### src/rtl/spmv_pkg.sv
// Shared types and sizes for the CSR sparse matrix-vector multiply sequencer.
package spmv_pkg;

  localparam int N_ROWS = 16;
  localparam int IDX_W  = 8;
  localparam int ROW_W  = $clog2(N_ROWS);

  typedef enum logic [1:0] {
    IDLE,
    LOAD,
    RUN,
    DRAIN
  } state_t;

  // One issued token: an element of a row, or the marker of an empty row.
  typedef struct packed {
    logic             valid;
    logic             zero;
    logic             first;
    logic             last;
    logic [ROW_W-1:0] row;
  } tag_t;

endpackage

### src/rtl/spmv_tag_pipe.sv
// Two-stage tag delay line matching the fixed latency of the value/column and x memories.
module spmv_tag_pipe
  import spmv_pkg::*;
(
  input  logic clk,
  input  logic rst_n,
  input  tag_t tag_in,
  output tag_t stage1,
  output tag_t stage2
);

  // NOTE: sequential state uses non-blocking assignments so both stages shift on the same edge.
  always_ff @(posedge clk or negedge rst_n) begin
    if (!rst_n) begin
      stage1 <= '0;
      stage2 <= '0;
    end else begin
      stage1 <= tag_in;
      stage2 <= stage1;
    end
  end

endmodule

### src/rtl/spmv_ctrl.sv
// CSR row-pointer walker: issues nnz reads, x-vector reads and row-aligned MAC tags.
module spmv_ctrl
  import spmv_pkg::*;
(
  input  logic                        i_clk,
  input  logic                        i_rstn,
  input  logic                        i_start,
  input  logic [(N_ROWS+1)*IDX_W-1:0] i_row_ptr,
  input  logic                        i_stall,
  input  logic [IDX_W-1:0]            i_col_idx,
  output logic                        o_rd_en,
  output logic [IDX_W-1:0]            o_rd_addr,
  output logic                        o_x_rd_en,
  output logic [IDX_W-1:0]            o_x_addr,
  output logic                        o_mac_valid,
  output logic                        o_mac_first,
  output logic                        o_mac_last,
  output logic                        o_mac_zero,
  output logic [ROW_W-1:0]            o_mac_row,
  output logic [IDX_W-1:0]            o_count,
  output logic                        o_busy,
  output logic                        o_done,
  output logic                        o_err
);

  state_t           state, state_nxt;
  logic [IDX_W-1:0] row_ptr [N_ROWS+1];
  logic [ROW_W-1:0] r, r_nxt;
  logic [ROW_W:0]   r_ext;
  logic [IDX_W-1:0] k, k_nxt;
  logic [IDX_W-1:0] lo, hi;
  logic [IDX_W-1:0] count;
  logic             busy, busy_nxt, done, done_nxt, err, err_nxt;
  logic             ptr_bad, advance, accept;
  tag_t             issue, stage1, stage2;

  assign accept = (state == IDLE) && i_start;
  assign r_ext  = {1'b0, r};
  assign lo     = row_ptr[r_ext];
  assign hi     = row_ptr[r_ext + 1'b1];

  always_comb begin
    ptr_bad = 1'b0;
    for (int j = 0; j < N_ROWS; j++)
      if (row_ptr[j+1] < row_ptr[j]) ptr_bad = 1'b1;
  end

  // NOTE: every signal written here gets a default first, so no path can infer a latch.
  always_comb begin
    state_nxt = state;
    r_nxt     = r;
    k_nxt     = k;
    busy_nxt  = busy;
    done_nxt  = 1'b0;
    err_nxt   = 1'b0;
    advance   = 1'b0;
    issue     = '0;
    case (state)
      IDLE: if (i_start) begin
        state_nxt = LOAD;
        busy_nxt  = 1'b1;
      end
      LOAD: begin
        r_nxt = '0;
        k_nxt = row_ptr[0];
        if (ptr_bad) begin
          err_nxt   = 1'b1;
          state_nxt = DRAIN;
        end else begin
          state_nxt = RUN;
        end
      end
      RUN: if (!i_stall) begin
        issue.valid = 1'b1;
        issue.row   = r;
        if (lo == hi) begin
          issue.zero = 1'b1;
          advance    = 1'b1;
        end else begin
          issue.first = (k == lo);
          issue.last  = (k == hi - 1'b1);
          k_nxt       = k + 1'b1;
          advance     = issue.last;
        end
        if (advance) begin
          r_nxt = r + 1'b1;
          if (r == ROW_W'(N_ROWS - 1)) state_nxt = DRAIN;
        end
      end
      // Once stage 1 is empty the final tag sits in stage 2, so done lands one cycle after it.
      DRAIN: if (!stage1.valid) begin
        state_nxt = IDLE;
        busy_nxt  = 1'b0;
        done_nxt  = 1'b1;
      end
      default: state_nxt = IDLE;
    endcase
  end

  always_ff @(posedge i_clk or negedge i_rstn) begin
    if (!i_rstn) begin
      state <= IDLE;
      r     <= '0;
      k     <= '0;
      count <= '0;
      busy  <= 1'b0;
      done  <= 1'b0;
      err   <= 1'b0;
    end else begin
      state <= state_nxt;
      r     <= r_nxt;
      k     <= k_nxt;
      busy  <= busy_nxt;
      done  <= done_nxt;
      err   <= err_nxt;
      if (accept)           count <= '0;
      else if (o_mac_valid) count <= count + 1'b1;
    end
  end

  // NOTE: the pointer copy is not reset; it is only read after a start has loaded it.
  always_ff @(posedge i_clk) begin
    if (accept)
      for (int j = 0; j <= N_ROWS; j++) row_ptr[j] <= i_row_ptr[j*IDX_W +: IDX_W];
  end

  spmv_tag_pipe u_tag_pipe (
    .clk    (i_clk),
    .rst_n  (i_rstn),
    .tag_in (issue),
    .stage1 (stage1),
    .stage2 (stage2)
  );

  assign o_rd_en     = issue.valid & ~issue.zero;
  assign o_rd_addr   = o_rd_en ? k : '0;
  assign o_x_rd_en   = stage1.valid & ~stage1.zero;
  assign o_x_addr    = o_x_rd_en ? i_col_idx : '0;
  assign o_mac_valid = stage2.valid & ~stage2.zero;
  assign o_mac_zero  = stage2.valid & stage2.zero;
  assign o_mac_first = o_mac_valid & stage2.first;
  assign o_mac_last  = o_mac_valid & stage2.last;
  assign o_mac_row   = stage2.row;
  assign o_count     = count;
  assign o_busy      = busy;
  assign o_done      = done;
  assign o_err       = err;

endmodule

### config.mk
export PLATFORM = ihp-sg13g2
export DESIGN_NAME = spmv_ctrl
export DESIGN_NICKNAME = d
export VERILOG_FILES = /design/src/rtl/spmv_pkg.sv /design/src/rtl/spmv_tag_pipe.sv /design/src/rtl/spmv_ctrl.sv
export SDC_FILE = /design/constraint.sdc
export NUM_CORES = 1
export LEC_CHECK = 0
export ABC_AREA = 1
export BUFFER_PORTS_ARGS = -buffer_cell sg13g2_buf_2
export CORE_ASPECT_RATIO = 1.1
export CORE_MARGIN = 20
export CORE_UTILIZATION = 49
export CTS_CLUSTER_DIAMETER = 100
export DETAILED_ROUTE_END_ITERATION = 10
export PLACE_DENSITY_LB_ADDON = 0.12
export SYNTH_ARGS = -nofsm -noshare
export SYNTH_HDL_FRONTEND = slang
export SYNTH_HIERARCHICAL = 1
export SYNTH_SLANG_ARGS = --single-unit
### constraint.sdc
create_clock -name i_clk -period 4.41 [get_ports i_clk]
set_input_delay 1.323 -clock i_clk [delete_from_list [all_inputs] [get_ports i_clk]]
set_output_delay 1.323 -clock i_clk [all_outputs]
set_load 0.02 [all_outputs]
==> results.md, run 1 <==
### Worst setup path
* depth of the worst register-to-register path: 23
* Register-to-Register Setup Slack: 1.65 ns
* critical setup path kind: reg2out
* library cell appearing most often on the critical path: nand2_1
* Critical Path Max Stage Delay: 0.22 ns
* worst-path fanout max: 8
* critical register-to-register path endpoint: r[0]
* critical path capture point type: primary output
* startpoint type of the worst setup path: flip-flop
* sequence of cells on the critical path: buf_1, buf_1, nor2_2, buf_1, buf_1, nand2_1, nand2_1, nor2_1, nand2_1, nand3_1, nand2_1, nand2_1, xnor2_1, nor3_1, nand2_2, nand2_1, buf_1, nor2_1, buf_2
* R2R Path Start: r[1]
* signal arrival time at the worst endpoint: 2.87 ns
* slowest stage cell, crit path: buf_1
* required time reported for the critical path endpoint: 3.09 ns

### Finish
* share of post-route cells with drive strength above 1: 0.148
* antenna fix cells: 0
* commonest non-fill, non-tap cell in the layout: nand2_1
* final std cell area, no fill: 24200 um^2
* Syn-to-layout area delta: 20.1%
* # nets final: 2030
* count of filler cells inserted in the layout: 2268
* most frequent cells in the layout: nand2_1 (227), nor2_1 (218), buf_2 (188), dfrbpq_1 (177), inv_1 (168)

### Clocking
* clock tree from TritonCTS: built
* buffers inserted during post-CTS setup optimization: 0
* H-tree Lvls: 5
* buffer cell driving the clock tree root: buf_8
* # clock sinks: 177
* clock latency on the worst-skew pair: 0.37 ns
* CTS Buffer Depth: 3
* number of buffers added by the clock tree synthesis step: 49
* Reg clk slew, reported paths: 0.03 ns

### Place
* Placed Area: 22500 um^2
* DP Worst Slack: 0.525 ns
* GP Congestion: 0.574
* Detailed Place HPWL: 43.0 mm
* number of buffers inserted by port buffering: 184

### STA
* shortest clock period the worst path allows after layout: 4.20 ns
* setup TNS after final layout: 0 ns
* achievable frequency: 238 MHz
* final hold viol count: 0
* Setup violations, final: 0
* transition at the pin with the smallest max-transition slack: 0.268 ns
* share of the clock period used by the worst path: 0.951
* slew margin rel.: 0.893
* Final Max Slew Viols: 0
* largest clock skew in the final design: 0.00691 ns
* RSZ-0062 raised after global routing: false
* minimum setup slack in the final design: 0.214 ns
* pins over their fanout limit: 1

### GRT
* via count of the first global-routing pass: 11.3k
* global router's overall resource usage: 0.116
* global-route wire length before repair: 79.4 mm
* residual overflow from global routing: 0
* initial antenna violation count: 0
* maximum number of pins on one net before global-route repair: 17

### Die
* starting density of the core: 0.502
* area of the placeable core: 40000 um^2
* total die area: 58800 um^2
* boundary pin count: 185
* die height: 252 um
* horizontal extent of the die: 233 um
* Row Count: 55
* tap cells: 0

### Outcome
* outcome: complete, but fails checks
* failing checks: max-fanout violations

### Power and ir drop
* static leakage power: 1.11 uW
* Net Sw Frac: 0.372
* worst vdd rail ir drop: 0.00467 V
* Power per Cell Area: 349 nW/um^2
* switching power summed over all nets: 3140 uW
* part of the total power dissipated in sequential elements: 0.435
* cell internal pwr: 5290 uW
* logic gate share of total power: 0.373
* clock group share of total power: 0.192

### Route
* Iter 0 DRT Violations: 680
* total wire length: 52.9 mm
* Final ANT Viol Nets: 0
* iteration count of the initial detailed-routing pass: 5
* number of DRC violations after detailed routing: 0
* post-detailed-route wirelength per cell: 27.9 um
* number of vias after detailed routing: 11.5k
* Via-to-Cell Ratio: 6.07

### Hold path
* Worst Min Path Start: u_tag_pipe/stage1[4]
* hold-critical path endpoint: u_tag_pipe/stage2[4]
* hold path cells: 0
* HP Class: reg2reg

### Synth
* Yosys Warn Count: 19
* flip-flop and latch count after synthesis: 177
* number of instances in the synthesized netlist: 1498
* sequential fraction of the synthesis area: 0.431
* cell type with the highest aggregate area in the netlist: dfrbpq_1
* post-synthesis average cell area: 13.4 um^2
* fraction of post-synthesis cell area in the top cell type by area: 0.431
* Yosys cell types: 34
* cell area after synthesis: 20100 um^2
* top area cells in the synthesized netlist: dfrbpq_1 (43%), nand2_1 (8.2%), nor2_1 (8.0%)
* dominant register cell in the synthesized netlist: dfrbpq_1

### Job
* number of maximum-capacitance constraint violations: 0

==> through the flow <==
step	hold WS (ns)	cells	total power, uW	utilization
final	0.190	1895	8430	0.604
after global routing	0.189	1895	8920	0.604
after CTS	0.176	1895	8370	0.603
after detailed placement	0.186	1831	6730	0.563
after global placement	0.184	1831	6660	0.563
after floorplan	0.184	1633	5740	-
==> registers in the layout, summed over array words and instances (netlist names) <==
register	cells
row_ptr	136
u_tag_pipe/stage1	8
o_done	1
state	2
o_count	8
k	8
o_err	1
r	4
o_busy	1
u_tag_pipe/stage2	8
==> layer usage <==
metal,routed length [um],track usage
Metal2,25400,0.280
Metal3,24100,0.192
Metal4,3180,0.00242
Metal5,187,0
==> cells by family after synthesis <==
group,Yosys count,share of synthesized area
compound gates,402,0.197
xor+xnor,20,0.0144
buf+inv,248,0.0913
flops,177,0.431
mux,16,0.0144
other cells,1,0.000361
simple gates,634,0.251
==> synth_stat cells (11+ instances only) <==
| library cell | number |
|---|---|
| nand2_1 | 227 |
| mux2_1 | 16 |
| nor2b_1 | 21 |
| dfrbpq_1 | 177 |
| o21ai_1 | 84 |
| xnor2_1 | 18 |
| nor3_1 | 18 |
| a21oi_1 | 167 |
| nand2_2 | 17 |
| inv_1 | 154 |
| a22oi_1 | 138 |
| nor2_1 | 221 |
| buf_1 | 57 |
| buf_4 | 13 |
| nand2b_1 | 11 |
| nand3_1 | 91 |
==> power by group through the flow <==
stage	registers [uW]	logic, uW	clock network, uW
floorplan	3340	2400	0
global placement	3670	3000	0
detailed placement	3670	3050	0
CTS	3660	3070	1640
global route	3730	3480	1710
finish	3670	3140	1620
==> worst max-delay path, delay by kind of cell (launching register included) <==
kind | cells | cell delay, ns
xor gates and xnor gates | 1 | 0.14
and+or+nand+nor | 12 | 1.12
DFF | 1 | 0.19
buffers and inverters | 6 | 1.01
==> area by class of cell <==
type | count | area [um^2] | share of cell area
Tie cell | 136 | 987 | 0.0409
Clock inverter | 15 | 81.6 | 0.00338
Sequential cell | 177 | 8670 | 0.359
Clock buffer | 49 | 1500 | 0.0623
Inverter | 161 | 898 | 0.0372
Multi-Input combinational cell | 1072 | 9600 | 0.397
Timing Repair Buffer | 285 | 2410 | 0.0998
==> worst max-delay path by stage <==
stage | start | end | depth (start not counted)
global placement | r[1] | o_rd_en | 19
finish | r[1] | o_rd_addr[3] | 19
detailed placement | r[1] | o_rd_addr[2] | 17
global route | r[1] | o_rd_en | 19
CTS | r[1] | o_rd_addr[2] | 17
floorplan | i_stall | o_rd_addr[0] | 4
==> repair_timing <==
item                       CTS  global route
hold buffers                 0             0
setup endpoints to repair    0             8
gates resized for setup      0             7
No activity file was read; power rests on OpenSTA's default activity.
==> run 2, diff against run 1 <==
BUFFER_PORTS_ARGS = -buffer_cell sg13g2_buf_4   (was -buffer_cell sg13g2_buf_2)
==> results.md, run 2 (same netlist as run 1, synthesis figures left out) <==
### STA
* final hold viol count: 0
* transition at the pin with the smallest max-transition slack: 0.402 ns
* RSZ-0062 raised after global routing: false
* achievable frequency: 239 MHz
* minimum setup slack in the final design: 0.224 ns
* slew margin rel.: 0.840
* setup TNS after final layout: 0 ns
* share of the clock period used by the worst path: 0.949
* pins over their fanout limit: 1
* Final Max Slew Viols: 0
* largest clock skew in the final design: 0.00784 ns
* Setup violations, final: 0
* final-layout worst hold slack: 0.192 ns
* shortest clock period the worst path allows after layout: 4.19 ns

### Place
* GP Congestion: 0.569
* number of buffers inserted by port buffering: 184
* Detailed Place HPWL: 43.9 mm
* Placed Cells incl. Taps: 1832
* DP Worst Slack: 0.613 ns

### Power and ir drop
* Net Sw Frac: 0.371
* worst vdd rail ir drop: 0.00951 V
* Power per Cell Area: 337 nW/um^2
* cell internal pwr: 5340 uW
* clock group share of total power: 0.192
* logic gate share of total power: 0.375
* static leakage power: 1.08 uW
* part of the total power dissipated in sequential elements: 0.433
* switching power summed over all nets: 3150 uW

### Finish
* # nets final: 2031
* final standard cell utilization of the core: 0.629
* sequential cell area: 8670 um^2
* area of the multi-input gates: 9600 um^2
* max FFs per register: 136
* antenna fix cells: 0
* Syn-to-layout area delta: 25.2%
* share of post-route cells with drive strength above 1: 0.148
* largest reg by FF count: row_ptr
* most frequent cells in the layout: nand2_1 (227), nor2_1 (219), buf_4 (184), dfrbpq_1 (177), inv_1 (168)
* Layout Cells excl Fill: 1896
* commonest non-fill, non-tap cell in the layout: nand2_1
* count of filler cells inserted in the layout: 2180

### Route
* iteration count of the initial detailed-routing pass: 4
* number of vias after detailed routing: 11.7k
* Iter 0 DRT Violations: 998
* Via-to-Cell Ratio: 6.15
* number of DRC violations after detailed routing: 0
* Final ANT Viol Nets: 0
* post-detailed-route wirelength per cell: 28.4 um
* total wire length: 53.9 mm

### Job
* number of maximum-capacitance constraint violations: 0

### Worst setup path
* required time reported for the critical path endpoint: 3.09 ns
* sequence of cells on the critical path: buf_1, buf_2, nand3_1, nand2_2, inv_4, nor2_2, buf_1, nand3_1, nand3_1, xnor2_1, nand3_1, nor3_2, nand2_2, nand2_1, buf_1, nor2_1, buf_4
* worst-path fanout max: 8
* library cell appearing most often on the critical path: nand3_1
* signal arrival time at the worst endpoint: 2.86 ns
* category of cells accounting for the largest share of critical-path delay: simple AND/OR/NAND/NOR gates
* critical setup path kind: reg2out
* startpoint type of the worst setup path: flip-flop
* slowest stage cell, crit path: dfrbpq_1
* worst path bufs/invs: 6
* Critical Path Max Stage Delay: 0.24 ns
* critical path capture point type: primary output

### Die
* horizontal extent of the die: 233 um
* Row Count: 55
* boundary pin count: 185
* area of the placeable core: 40000 um^2
* total die area: 58800 um^2
* starting density of the core: 0.502
* die height: 252 um
* tap cells: 0

### GRT
* initial antenna violation count: 0
* via count of the first global-routing pass: 11.6k
* global router's overall resource usage: 0.120
* global-route wire length before repair: 81.9 mm
* residual overflow from global routing: 0
* maximum number of pins on one net before global-route repair: 17

### Clocking
* CTS Buffer Depth: 3
* H-tree Lvls: 5
* count of hold-fix buffers inserted at cts: 0
* number of buffers added by the clock tree synthesis step: 49
* # clock sinks: 177
* clock tree from TritonCTS: built
* clock latency on the worst-skew pair: 0.38 ns
* buffer cell driving the clock tree root: buf_8
* Reg clk slew, reported paths: 0.03 ns

### Outcome
* outcome: complete, but fails checks
* failing checks: max-fanout violations

### Hold path
* HP Class: reg2reg

==> run 2: cell types whose count changed in the layout (fill, tap and decap cells not counted), sizes merged <==
cell | before | now
buf | 334 | 335
==> run 2: routing by layer <==
layer   routed length, um  track usage
Metal4               3750      0.00469
Metal5                146            0
Metal3              24200        0.193
Metal2              25800        0.291
==> run 2: power groups by stage <==
stage	combinational [uW]	clock (uW)	sequential, uW
3_5_place_dp	3110	0	3680
6_report	3190	1630	3680
2_1_floorplan	2400	0	3340
3_3_place_gp	3050	0	3670
4_1_cts	3130	1640	3670
5_1_grt	3530	1710	3740
==> run 2: final timing paths <==
check / startpoint / endpoint / slack (ns) / cells past startpoint
max: r[0] / o_rd_addr[2] / 0.22 / 17
min: u_tag_pipe/stage1[3] / u_tag_pipe/stage2[3] / 0.19 / 0
max reg2reg: r[0] / k[0] / 1.59 / 18
min reg2reg: u_tag_pipe/stage1[3] / u_tag_pipe/stage2[3] / 0.19 / 0
max in group asynchronous: i_rstn / o_count[4] / 2.58 / 4
min in group asynchronous: i_rstn / k[3] / 1.14 / 1
==> run 2: what timing repair did <==
item,CTS,global route
gates resized for setup,0,4
setup buffers,0,0
endpoints found under the setup margin,0,6
hold endpoints to repair,0,0
==> run 2: worst register-to-register path, delay by kind of cell, from the launching register on <==
family,cells,stage delay (ns)
AND/OR/NAND/NOR,10,1.27
buffers and inverters,6,0.96
XOR/XNOR,1,0.12
AO/OA/AOI/OAI,1,0.10
flip-flops,1,0.24
==> run 2: metrics by stage <==
| stage | area (um^2) | total power (uW) |
|---|---|---|
| after detailed placement | 23600 | 6790 |
| after global placement | 23600 | 6720 |
| after floorplan | 21100 | 5740 |
| final | 25200 | 8490 |
| after global routing | 25200 | 8980 |
| after CTS | 25100 | 8430 |
==> run 2: cell type report <==
| class | count | share of cell area |
|---|---|---|
| Tie cell | 136 | 0.0392 |
| Timing Repair Buffer | 286 | 0.136 |
| Sequential cell | 177 | 0.345 |
| Inverter | 161 | 0.0357 |
| Clock buffer | 49 | 0.0598 |
| Clock inverter | 15 | 0.00325 |
| Multi-Input combinational cell | 1072 | 0.381 |
==> run 3, diff against run 2 <==
RECOVER_POWER = 25   (was default)
==> results.md, run 3 (same netlist as run 1, synthesis figures left out) <==
### Outcome
* outcome: complete, but fails checks
* failing checks: max-fanout violations

### Clocking
* buffers inserted during post-CTS setup optimization: 0
* count of hold-fix buffers inserted at cts: 0
* clock latency on the worst-skew pair: 0.38 ns
* clock tree from TritonCTS: built
* number of buffers added by the clock tree synthesis step: 49
* count of cells resized by post-cts repair: 0
* buffer cell driving the clock tree root: buf_8
* Reg clk slew, reported paths: 0.03 ns
* # clock sinks: 177
* CTS Buffer Depth: 3
* H-tree Lvls: 5

### Route
* number of vias after detailed routing: 11.7k
* iteration count of the initial detailed-routing pass: 5
* Routed Metal3 length: 24.3 mm
* total wire length: 53.9 mm
* Via-to-Cell Ratio: 6.17
* post-detailed-route wirelength per cell: 28.5 um
* number of DRC violations after detailed routing: 0
* Metal4 wire length: 3.55 mm
* Final ANT Viol Nets: 0
* wire length on Metal2: 26.0 mm
* Iter 0 DRT Violations: 946

### Power and ir drop
* worst vdd rail ir drop: 0.00950 V
* Power per Cell Area: 338 nW/um^2
* static leakage power: 1.08 uW

### Finish
* count of filler cells inserted in the layout: 2182
* most frequent cells in the layout: nand2_1 (227), nor2_1 (219), buf_4 (181), dfrbpq_1 (177), inv_1 (168)
* area of the multi-input gates: 9600 um^2
* sequential cell area: 8670 um^2
* Syn-to-layout area delta: 25.0%
* share of post-route cells with drive strength above 1: 0.147
* commonest non-fill, non-tap cell in the layout: nand2_1
* max FFs per register: 136
* largest reg by FF count: row_ptr
* # nets final: 2031
* antenna fix cells: 0

### Die
* boundary pin count: 185
* total die area: 58800 um^2
* tap cells: 0
* horizontal extent of the die: 233 um
* Row Count: 55
* area of the placeable core: 40000 um^2
* starting density of the core: 0.502
* die height: 252 um

### STA
* largest clock skew in the final design: 0.00788 ns
* Final Max Slew Viols: 0
* slew margin rel.: 0.842
* setup TNS after final layout: 0 ns
* RSZ-0062 raised after global routing: false
* achievable frequency: 239 MHz
* transition at the pin with the smallest max-transition slack: 0.397 ns
* Setup violations, final: 0
* final hold viol count: 0
* shortest clock period the worst path allows after layout: 4.19 ns
* share of the clock period used by the worst path: 0.950
* pins over their fanout limit: 1
* final-layout worst hold slack: 0.192 ns

### Worst setup path
* critical path capture point type: primary output
* required time reported for the critical path endpoint: 3.09 ns
* critical setup path kind: reg2out
* worst-path fanout max: 8
* startpoint type of the worst setup path: flip-flop
* signal arrival time at the worst endpoint: 2.87 ns

### Place
* number of buffers inserted by port buffering: 184
* GP Congestion: 0.569
* Detailed Place HPWL: 43.9 mm

### GRT
* initial antenna violation count: 0
* global router's overall resource usage: 0.120
* global-route wire length before repair: 81.9 mm
* maximum number of pins on one net before global-route repair: 17
* residual overflow from global routing: 0
* via count of the first global-routing pass: 11.6k

### Hold path
* HP Class: reg2reg

### Job
* number of maximum-capacitance constraint violations: 0

run 3: changes by cell type in the layout (fill, tap and decap cells not counted):
cell   previous run  this run
buf_1            97       100
buf_4           184       181
run 3: routing by layer:
| layer | vias up | GRT usage | part of all wire |
|---|---|---|---|
| Metal5 | - | 0 | 0.0020 |
| Metal4 | 18 | 0.00469 | 0.066 |
| Metal3 | 528 | 0.193 | 0.45 |
| Metal2 | 5290 | 0.291 | 0.48 |
| Metal1 | 5859 | - | - |
run 3: final cells by class:
class,count,area share
multi-input combinational,1072,0.382
timing repair buffer,286,0.135
inverter,161,0.0357
clock buffer,49,0.0598
clock inverter,15,0.00325
sequential,177,0.345
tie,136,0.0393
run 3: worst paths after layout:
kind | startpoint | end | slack [ns] | cells after the start
worst min-delay path | u_tag_pipe/stage1[3] | u_tag_pipe/stage2[3] | 0.19 | 0
min in group asynchronous | i_rstn | k[3] | 1.21 | 1
worst max register to register | r[0] | k[0] | 1.58 | 17
worst max-delay path | r[0] | o_rd_addr[2] | 0.22 | 16
worst min register to register | u_tag_pipe/stage1[3] | u_tag_pipe/stage2[3] | 0.19 | 0
max in group asynchronous | i_rstn | o_count[4] | 2.50 | 4
run 3: worst max-delay path, stage by stage, from the launching register on:
cell,delay (ns)
dfrbpq_1,0.24
buf_1,0.21
nand2_2,0.19
inv_2,0.13
buf_1,0.16
buf_1,0.19
a21oi_1,0.11
o21ai_1,0.17
o21ai_1,0.08
nor2_1,0.19
xnor2_1,0.12
nor3_1,0.16
nand2_2,0.10
nand2_1,0.13
buf_1,0.16
nor2_1,0.06
buf_4,0.10
run 3: report_power, final:
group	internal (uW)	total [uW]	switching [uW]
Clock	1090	1630	541
Combinational	1200	3190	1990
Sequential	3050	3680	624
Total	5340	8490	3150
run 3: stage by stage:
stage	cells	setup WS [ns]	instance area, um^2	power [uW]	utilization
after CTS	1896	0.184	25100	8430	0.628
after floorplan	1633	1.28	21100	5740	-
after global placement	1832	0.771	23600	6720	0.589
after detailed placement	1832	0.613	23600	6790	0.589
after global routing	1896	0.0148	25100	8980	0.628
final	1896	0.221	25100	8490	0.628
